[src/rtl/rv_constants.sv]
// ---------------------------------------------------------------------------
// rv_constants
// Shared constants for the ALU datapath: the ALU_* function codes driven by
// the ALU controller, the serial ALU FSM state encoding, and a small decode
// helper for recognising the iterative shift operations.
// ---------------------------------------------------------------------------
package rv_constants;

    // ALU function codes (5-bit alu_function field)
    localparam logic [4:0] ALU_ADD  = 5'd0;
    localparam logic [4:0] ALU_SUB  = 5'd1;
    localparam logic [4:0] ALU_SLL  = 5'd2;
    localparam logic [4:0] ALU_SLT  = 5'd3;
    localparam logic [4:0] ALU_SLTU = 5'd4;
    localparam logic [4:0] ALU_XOR  = 5'd5;
    localparam logic [4:0] ALU_SRL  = 5'd6;
    localparam logic [4:0] ALU_SRA  = 5'd7;
    localparam logic [4:0] ALU_OR   = 5'd8;
    localparam logic [4:0] ALU_AND  = 5'd9;
    localparam logic [4:0] ALU_SEQ  = 5'd10;

    // Serial ALU control states
    typedef enum logic [1:0] {
        IDLE  = 2'd0,
        SHIFT = 2'd1,
        DONE  = 2'd2
    } alu_state_t;

    // True for the three operations that run through the iterative shifter
    function automatic logic is_shift_op(input logic [4:0] fn);
        return (fn == ALU_SLL) || (fn == ALU_SRL) || (fn == ALU_SRA);
    endfunction

endpackage

[src/rtl/serial_shifter.sv]
// ---------------------------------------------------------------------------
// serial_shifter
// One-bit-per-cycle shifter. A load captures the source word, the shift
// count and the direction/arithmetic controls; afterwards the working word
// moves by one bit every cycle while the counter is non-zero.
//
// Ports
//   clock       : rising-edge clock
//   reset       : synchronous active-high reset (clears word and counter)
//   load        : capture load_data / load_count / direction controls
//   load_left   : 1 = shift left (SLL), 0 = shift right
//   load_arith  : right shifts replicate the sign bit (SRA) when set
//   load_data   : word to be shifted
//   load_count  : number of single-bit steps to perform
//   step_data   : working word after the step taken this cycle
//   last_step   : this cycle performs the final step (counter == 1)
// ---------------------------------------------------------------------------
module serial_shifter #(
    parameter int DATA_WIDTH  = 32,
    parameter int SHAMT_WIDTH = 5
) (
    input  logic                   clock,
    input  logic                   reset,
    input  logic                   load,
    input  logic                   load_left,
    input  logic                   load_arith,
    input  logic [DATA_WIDTH-1:0]  load_data,
    input  logic [SHAMT_WIDTH-1:0] load_count,
    output logic [DATA_WIDTH-1:0]  step_data,
    output logic                   last_step
);

    logic [DATA_WIDTH-1:0]  work;
    logic [SHAMT_WIDTH-1:0] count;
    logic                   shift_left;
    logic                   shift_arith;
    logic                   fill_bit;

    // Right shifts fill with the sign bit only for arithmetic shifts
    assign fill_bit  = shift_arith & work[DATA_WIDTH-1];
    assign step_data = shift_left ? {work[DATA_WIDTH-2:0], 1'b0}
                                  : {fill_bit, work[DATA_WIDTH-1:1]};
    assign last_step = (count == SHAMT_WIDTH'(1));

    always_ff @(posedge clock) begin
        if (reset) begin
            work        <= '0;
            count       <= '0;
            shift_left  <= 1'b0;
            shift_arith <= 1'b0;
        end else if (load) begin
            work        <= load_data;
            count       <= load_count;
            shift_left  <= load_left;
            shift_arith <= load_arith;
        end else if (count != '0) begin
            work  <= step_data;
            count <= count - 1'b1;
        end
    end

endmodule

[src/rtl/serial_alu.sv]
// ---------------------------------------------------------------------------
// serial_alu
// Small ALU with a valid/ready handshake. Arithmetic, logic and compare
// operations finish in the accept cycle (result one cycle later); SLL, SRL
// and SRA with a non-zero amount iterate one bit per cycle in
// serial_shifter. The result is held until the consumer takes it.
//
// Ports
//   clock             : rising-edge clock
//   reset             : synchronous active-high reset
//   alu_function      : ALU_* operation code
//   operand_a         : first operand / shift source
//   operand_b         : second operand; low SHAMT_WIDTH bits = shift amount
//   in_valid/in_ready : request handshake (ready only in IDLE)
//   out_valid/out_ready : result handshake (valid only in DONE)
//   result            : registered operation result
//   result_equal_zero : high when the registered result is zero
// ---------------------------------------------------------------------------
module serial_alu
    import rv_constants::*;
#(
    parameter int DATA_WIDTH  = 32,
    parameter int SHAMT_WIDTH = 5
) (
    input  logic                  clock,
    input  logic                  reset,
    input  logic [4:0]            alu_function,
    input  logic [DATA_WIDTH-1:0] operand_a,
    input  logic [DATA_WIDTH-1:0] operand_b,
    input  logic                  in_valid,
    output logic                  in_ready,
    output logic                  out_valid,
    input  logic                  out_ready,
    output logic [DATA_WIDTH-1:0] result,
    output logic                  result_equal_zero
);

    alu_state_t             state;
    alu_state_t             state_next;
    logic [DATA_WIDTH-1:0]  result_q;
    logic [DATA_WIDTH-1:0]  result_next;
    logic                   result_load;
    logic                   shift_load;
    logic                   shift_last;
    logic [DATA_WIDTH-1:0]  shift_step;
    logic [SHAMT_WIDTH-1:0] shamt;
    logic                   accept;

    // Zero-extend a single compare flag to a full result word
    function automatic logic [DATA_WIDTH-1:0] flag_word(input logic flag);
        return {{(DATA_WIDTH-1){1'b0}}, flag};
    endfunction

    // Single-cycle operations. Shift codes land here only with a zero
    // amount, where the result is the unshifted source.
    function automatic logic [DATA_WIDTH-1:0] alu_single(
        input logic [4:0]            fn,
        input logic [DATA_WIDTH-1:0] a,
        input logic [DATA_WIDTH-1:0] b
    );
        logic signed [DATA_WIDTH-1:0] a_s;
        logic signed [DATA_WIDTH-1:0] b_s;
        logic [DATA_WIDTH-1:0]        r;
        a_s = a;
        b_s = b;
        case (fn)
            ALU_ADD:  r = a + b;
            ALU_SUB:  r = a - b;
            ALU_XOR:  r = a ^ b;
            ALU_OR:   r = a | b;
            ALU_AND:  r = a & b;
            ALU_SLT:  r = flag_word(a_s < b_s);
            ALU_SLTU: r = flag_word(a < b);
            ALU_SEQ:  r = flag_word(a == b);
            ALU_SLL,
            ALU_SRL,
            ALU_SRA:  r = a;
            default:  r = '0;
        endcase
        return r;
    endfunction

    assign shamt             = operand_b[SHAMT_WIDTH-1:0];
    assign in_ready          = (state == IDLE);
    assign out_valid         = (state == DONE);
    assign accept            = in_valid && in_ready;
    assign result            = result_q;
    assign result_equal_zero = (result_q == '0);

    serial_shifter #(
        .DATA_WIDTH  (DATA_WIDTH),
        .SHAMT_WIDTH (SHAMT_WIDTH)
    ) u_shifter (
        .clock      (clock),
        .reset      (reset),
        .load       (shift_load),
        .load_left  (alu_function == ALU_SLL),
        .load_arith (alu_function == ALU_SRA),
        .load_data  (operand_a),
        .load_count (shamt),
        .step_data  (shift_step),
        .last_step  (shift_last)
    );

    always_ff @(posedge clock) begin
        if (reset) begin
            state    <= IDLE;
            result_q <= '0;
        end else begin
            state <= state_next;
            if (result_load) begin
                result_q <= result_next;
            end
        end
    end

    always_comb begin
        state_next  = state;
        result_load = 1'b0;
        result_next = result_q;
        shift_load  = 1'b0;
        case (state)
            IDLE: begin
                if (accept) begin
                    if (is_shift_op(alu_function) && (shamt != '0)) begin
                        shift_load = 1'b1;
                        state_next = SHIFT;
                    end else begin
                        result_load = 1'b1;
                        result_next = alu_single(alu_function, operand_a, operand_b);
                        state_next  = DONE;
                    end
                end
            end
            SHIFT: begin
                // The final step's output is captured directly so the result
                // is ready in the cycle DONE is entered.
                if (shift_last) begin
                    result_load = 1'b1;
                    result_next = shift_step;
                    state_next  = DONE;
                end
            end
            DONE: begin
                if (out_ready) begin
                    state_next = IDLE;
                end
            end
            default: begin
                state_next = IDLE;
            end
        endcase
    end

endmodule

[config.mk]
export PLATFORM = ihp-sg13g2
export DESIGN_NAME = serial_alu
export DESIGN_NICKNAME = d
export VERILOG_FILES = /design/src/rtl/rv_constants.sv /design/src/rtl/serial_shifter.sv /design/src/rtl/serial_alu.sv
export SDC_FILE = /design/constraint.sdc
export NUM_CORES = 1
export LEC_CHECK = 0
export BUFFER_PORTS_ARGS = -buffer_cell sg13g2_buf_2
export CAP_MARGIN = 10
export CELL_PAD_IN_SITES_DETAIL_PLACEMENT = 0
export CELL_PAD_IN_SITES_GLOBAL_PLACEMENT = 1
export CORE_MARGIN = 20
export CORE_UTILIZATION = 47
export DETAILED_ROUTE_END_ITERATION = 8
export PLACE_DENSITY_LB_ADDON = 0.1
export REMOVE_ABC_BUFFERS = 1
export SLEW_MARGIN = 20
export SYNTH_ARGS = -nofsm -noshare
export SYNTH_HDL_FRONTEND = slang
export SYNTH_SLANG_ARGS = --single-unit
export TNS_END_PERCENT = 30
[constraint.sdc]
create_clock -name clock -period 2.5 [get_ports clock]
set_input_delay 0.125 -clock clock [delete_from_list [all_inputs] [get_ports clock]]
set_output_delay 0.125 -clock clock [all_outputs]
set_load 0.02 [all_outputs]
# Yosys cells after proc, flatten, opt, wreduce, memory -nomap -nowiden
# Index checks and enable logic that the tools add are counted.
dict set report word_totals {
  register_bits 73
  inputBits 73
  out_inout_bits 35
  elab_cells 69
}
dict set report classes {
  add_sub_neg 3
  n_lt_le_gt_ge 2
  n_eq_ne 18
  mux 22
  n_bitwise 4
  reduce_logical 14
}
# op count
set op_table {}
lappend op_table {{$pmux W32 S9} 1}
lappend op_table {{$mux W32} 6}
lappend op_table {{$lt A32 B32 Y1} 2}
lappend op_table {{$pmux W32 S2} 1}
lappend op_table {{$add A32 B32 Y32} 1}
lappend op_table {{$and A32 B32 Y32} 1}
lappend op_table {{$eq A32 B32 Y1} 1}
lappend op_table {{$logic_not A32 Y1} 1}
lappend op_table {{$or A32 B32 Y32} 1}
lappend op_table {{$sub A32 B32 Y32} 1}
lappend op_table {{$xor A32 B32 Y32} 1}
lappend op_table {{$eq A5 B3 Y1 const B} 4}
lappend op_table {{$eq A5 B4 Y1 const B} 3}
lappend op_table {{$eq A5 B1 Y1 const B} 2}
lappend op_table {{$eq A5 B2 Y1 const B} 2}
lappend op_table {{$mux W5} 2}
lappend op_table {{$reduce_bool A5 Y1} 2}
lappend op_table {{$mux W2} 4}
lappend op_table {{$mux W1} 6}
lappend op_table {{$pmux W2 S3} 1}
lappend op_table {{$logic_not A5 Y1} 1}
lappend op_table {{$reduce_and A5 Y1} 1}
lappend op_table {{$sub A5 B1 Y5 const B} 1}
lappend op_table {{$ne A2 B1 Y1 const B} 2}
lappend op_table {{other kinds (11)} 15}

# Logic depth before layout (Yosys ltp)
dict set report logic_depth {
  ltp_word 8
  mapped_depth 16
  ltp_nobuf 12
}

# Cells and area by module
# From an unflattened synthesis, not the netlist that was laid out.
dict set report unflattened {
  cells_unflattened 1433
  area_unflattened_um2 16495.9
}
# module instances cells_per_inst area_per_inst_um2 seq_area_each_um2
set by_module_without_submodules {}
lappend by_module_without_submodules {serial_alu 1 1140 12141.4 1665.6}
lappend by_module_without_submodules {serial_shifter 1 293 4354.5 1910.6}

# Worst setup path before layout
# No wires, ideal clock.
dict set report synth_timing {
  path_type {input port to flip-flop}
  startpoint {input port operand_b[0]}
  endpoint {register result_q[22], in the netlist result[22]}
  setup_time_ns 0.122
  arrival_time_ns 1.871
  path_slack_ns 0.507
  path_stages 13
  n_path_buf 1
  cell_sequence {buf_16 > nor2b_2 > a21o_2 > a221oi_1 > o21ai_1 > nand3_1 > a221oi_1 > or4_2 > nand3_1 > a21oi_2 > mux2_2 > a221oi_1 > nor2_1}
}
dict set report synth_via {
  elab_chain_len 6
  elab_cells_between_ends 13
  classes_between {2 x add/sub; 1 x eq/ne; 7 x mux; 3 x reduce/logical}
}
# element line
set synth_rtl {}
lappend synth_rtl {{start, declared} serial_alu.sv:29} ;# input logic [DATA_WIDTH-1:0] operand_b,
lappend synth_rtl {{branches (longest 6 deep; another with $sub A32 B32 Y32)} -}
lappend synth_rtl {{end signal, assigned} serial_alu.sv:112} ;# result_q <= result_next;
lappend synth_rtl {{end, declared} serial_alu.sv:40} ;# logic [DATA_WIDTH-1:0] result_q;
# Several ways; the timed one is not identified. The select of a mux whose other input is x is not followed.
# A chain may end at the register's enable or synchronous reset.

# Final worst setup path
dict set report layout_timing {
  startpoint {input port operand_a[8]}
  endpoint {register result_q[31], in the netlist result[31]}
}
dict set report layout_via {
  elab_chain_len 5
  elab_cells_between_ends 6
  classes_between {2 x add/sub; 4 x mux}
}
# element line
set layout_rtl {}
lappend layout_rtl {{start, declared} serial_alu.sv:28} ;# input logic [DATA_WIDTH-1:0] operand_a,
lappend layout_rtl {{$sub A32 B32 Y32 or $add A32 B32 Y32 (tied branches)} {serial_alu.sv:68, serial_alu.sv:67}}
lappend layout_rtl {{$pmux W32 S9 *} serial_alu.sv:66} ;# case (fn)
lappend layout_rtl {{$mux W32 *} serial_alu.sv:125} ;# if (is_shift_op(alu_function) && (shamt != '0)) begin
lappend layout_rtl {{$mux W32 *} serial_alu.sv:124} ;# if (accept) begin
lappend layout_rtl {{$pmux W32 S2 *} serial_alu.sv:122} ;# case (state)
# Every way passes the cells marked *; elsewhere a longest branch is shown, timed or not. The select of a mux whose other input is x is not followed.

==> out/summary.txt <==
========================================================================================================
Status .................................................................................... complete, but fails checks
Violated checks ........................................................................... max-fanout violations
Detailed-route DRC error count ............................................................            0
Final Hold Vio Count ......................................................................            0
Die Y .....................................................................................  230 microns
Number of DRC violations after detailed-routing iteration 0 ...............................          752
Worst slew margin .........................................................................        75.8%
HP Class .................................................................................. input port to flop
Leak Pwr ..................................................................................      1080 nW
Power density over the cells ..............................................................  237 nW/um^2
Total wire length after detailed routing .................................................. 49800 microns
CP Max Fanout .............................................................................            5
Switching part of the total ...............................................................        28.9%
Antenna diode instance count ..............................................................            0
Clk sink count ............................................................................           73
Number of H-tree levels ...................................................................            4
Horiz. Die Dim ............................................................................  230 microns
Net switching component of the power ......................................................      1.29 mW
Final setup fails .........................................................................            0
IR Drop Worst-Case VDD ....................................................................     0.0121 V
Most used flip-flop cell after synthesis .................................................. sg13g2_dfrbpq_1
Flop pwr share ............................................................................        40.5%
Kind of end point of the critical path ....................................................         flop
Setup repair after global routing missed its margin .......................................        false
Placement-stage cell area .................................................................  18000 sq um
Post-synth top area cell .................................................................. sg13g2_dfrbpq_1
Synth area leaders ........................................................................ sg13g2_dfrbpq_1 (21%), sg13g2_a21oi_1 (11%), sg13g2_nor2_1 (8.3%)
Number of clock buffers inserted by TritonCTS .............................................           17
Full die area .............................................................................  52800 sq um
Crit start category .......................................................................   input port
Register-to-register setup slack ..........................................................      0.60 ns
Critical register-to-register path startpoint ............................................. u_shifter.count[3]
Core box area .............................................................................  35100 sq um
Number of nets with antenna violations after routing ......................................            0
Clock Latency Late Sink ...................................................................      0.31 ns
Actual transition at the worst max-transition pin .........................................     0.608 ns
Clock tree root driver cell ............................................................... sg13g2_buf_8
Critical register-to-register path endpoint ...............................................    result[0]
Share of the synthesized area in the top cell type ........................................        21.1%
Total routing resource utilization after global routing ...................................        12.4%
Origin of the worst min-delay path ........................................................ operand_a[6]
Initial Utilization .......................................................................        48.2%
Area of the mapped netlist ................................................................  16900 sq um
Resize count post-CTS .....................................................................            0
Fmax ......................................................................................      431 MHz
Number of nets at the end of the flow .....................................................         1744
Most common cell after layout, fill and taps aside ........................................ sg13g2_a21oi_1
Max_cap viols .............................................................................            0
Area growth syn-to-layout .................................................................        11.5%
Number of I/O pins ........................................................................          108
Internal Power ............................................................................      3.18 mW
Largest net degree at the start of global routing .........................................           17
Number of different library cells in the post-synthesis netlist ...........................           41
Yosys warning count .......................................................................            1
Count of port buffers added during placement ..............................................          107
Well tap count ............................................................................            0
Terminating pin of the worst hold path .................................................... u_shifter.work[6]
Number of global-route vias before repair .................................................        10626
Post-Syn Area per Cell ....................................................................   11.5 sq um
Fraction of layout instances using a drive strength above 1 ...............................        8.65%
TritonCTS clock tree ......................................................................        built
Fin Clk Skew ..............................................................................    0.0240 ns
Post-synthesis cell count .................................................................         1468
Clock share of power ......................................................................        31.8%
Wire length per cell after detailed routing ............................................... 29.7 microns
Most frequent cells in the layout ......................................................... sg13g2_a21oi_1 (202), sg13g2_nor2_1 (194), sg13g2_buf_1 (156), sg13g2_o21ai_1 (141), sg13g2_nand2_1 (126)
Post-CTS setup repair buffer count ........................................................            0
Hold depth ................................................................................            3
Buffers from clock root to sink, at most ..................................................            2
Worst setup path class .................................................................... input port to flop
Global-route wire length before repair .................................................... 74500 microns
GR Overflow Total .........................................................................            0
Number of antenna violations at the first check in global routing .........................            0
Flops & latches, synth ....................................................................           73
Final worst-path cycle share ..............................................................        92.8%
CP Data Arrival Time ......................................................................      2.50 ns
Depth of the most critical reg-to-reg path ................................................            8
Max-fanout violation count ................................................................            1
Total number of vias ......................................................................        11054
Max Slew Vio Count ........................................................................            0
Half-perimeter wire length after placement ................................................ 40200 microns
Number of placement rows ..................................................................           49
PnR worst setup slack .....................................................................     0.179 ns
Final min period ..........................................................................      2.32 ns
Sequential cell area fraction in the yosys report .........................................        21.1%
Per-cell via count in the routed design ...................................................         6.60
Final Wtd Congestion ......................................................................        0.516
DRT Pass-1 Iters ..........................................................................            5
Post-CTS clock slew at the launch and capture registers of the worst setup and hold paths .      0.03 ns
Pre-CTS worst setup slack .................................................................     0.172 ns
Part of the power in combinational logic ..................................................        27.7%
Data required time of the worst path ......................................................      2.67 ns
Post-Layout Inst Area .....................................................................  18900 sq um
========================================================================================================
-- registers in the layout, indices dropped and copies added (netlist names) --
register,cells
result,32
state,2
u_shifter.count,5
u_shifter.shift_arith,1
u_shifter.shift_left,1
u_shifter.work,32
-- layout make-up --
class	instances	area (sq um)
Fill cell	2193	16200
Multi-Input combinational cell	1182	11500
Sequential cell	73	3580
Timing Repair Buffer	274	2240
Clock buffer	17	749
Tie cell	73	530
Inverter	50	272
Clock inverter	7	38.1
-- synth_stat cells (32+ instances only) --
cell type,n
sg13g2_a21oi_1,202
sg13g2_nor2_1,194
sg13g2_o21ai_1,141
sg13g2_nand2_1,126
sg13g2_buf_1,119
sg13g2_dfrbpq_1,73
sg13g2_a221oi_1,69
sg13g2_inv_1,50
sg13g2_nor2b_1,50
sg13g2_nor3_1,49
sg13g2_nand2b_1,48
sg13g2_nand3_1,43
sg13g2_xnor2_1,38
sg13g2_xor2_1,32
-- worst max-delay path by stage --
| stage | cells past startpoint | end | from |
|---|---|---|---|
| floorplan | 5 | u_shifter.shift_arith | state[0] |
| global placement | 13 | result[27] | operand_a[4] |
| detailed placement | 13 | result[22] | operand_a[4] |
| CTS | 13 | result[22] | operand_a[4] |
| global route | 14 | result[31] | operand_a[8] |
| finish | 14 | result[31] | operand_a[8] |
-- power by group through the flow --
| stage | registers [mW] | logic, mW | clock network (mW) |
|---|---|---|---|
| finish | 1.81 | 1.24 | 1.42 |
| global route | 1.82 | 1.37 | 1.50 |
| CTS | 1.81 | 1.21 | 1.43 |
| detailed placement | 1.83 | 1.21 | 0 |
| global placement | 1.83 | 1.20 | 0 |
| floorplan | 1.82 | 0.754 | 0 |
-- logic make-up after synthesis --
| kind of cell | synth area share, % |
|---|---|
| AND/OR/NAND/NOR | 31.9 |
| buffers and inverters | 11.1 |
| AO/OA/AOI/OAI | 27.7 |
| XOR/XNOR | 6.00 |
| other | 0.0429 |
| flip-flops | 21.1 |
| multiplexers | 2.05 |
-- repair_timing --
item                                    4_1_cts  5_1_grt
hold endpoints to repair                      0        4
hold buffers                                  0        4
endpoints found under the setup margin        0        0
-- critical path, stage by stage --
cell and delay (ns):
sg13g2_dlygate4sd3_1 0.36, sg13g2_buf_2 0.09, sg13g2_xor2_1 0.16, sg13g2_nor4_1 0.23, sg13g2_nor2b_1 0.21, sg13g2_nor2b_1 0.13, sg13g2_a221oi_1 0.12, sg13g2_a21oi_2 0.14
sg13g2_nor4_1 0.09, sg13g2_nor4_2 0.29, sg13g2_a22oi_1 0.16, sg13g2_nor2_1 0.12, sg13g2_mux2_1 0.18, sg13g2_o21ai_1 0.08
-- metal layers --
metal / global-route usage (%) / vias to the layer above / routed length, microns / part of all wire (%)
Metal1: - / 5510 / - / -
Metal2: 28.7 / 5128 / 23300 / 47
Metal4: 0.234 / 11 / 2820 / 5.7
Metal5: 0 / - / 92 / 0.18
Metal3: 21.3 / 405 / 23600 / 47
-- through the flow --
| stage | cells | hold slack [ns] | TNS [ns] | total power, mW | util (%) |
|---|---|---|---|---|---|
| 2_1_floorplan | 1378 | 0.178 | -10.12 | 2.57 | - |
| 3_3_place_gp | 1648 | 0.309 | 0 | 3.02 | 51.3 |
| 3_5_place_dp | 1648 | 0.311 | 0 | 3.03 | 51.3 |
| 4_1_cts | 1672 | 0.00994 | 0 | 4.46 | 53.6 |
| 5_1_grt | 1676 | 0.00222 | 0 | 4.69 | 53.7 |
| 6_report | 1676 | 0.0574 | 0 | 4.48 | 53.7 |
No activity file was read; power rests on OpenSTA's default activity.
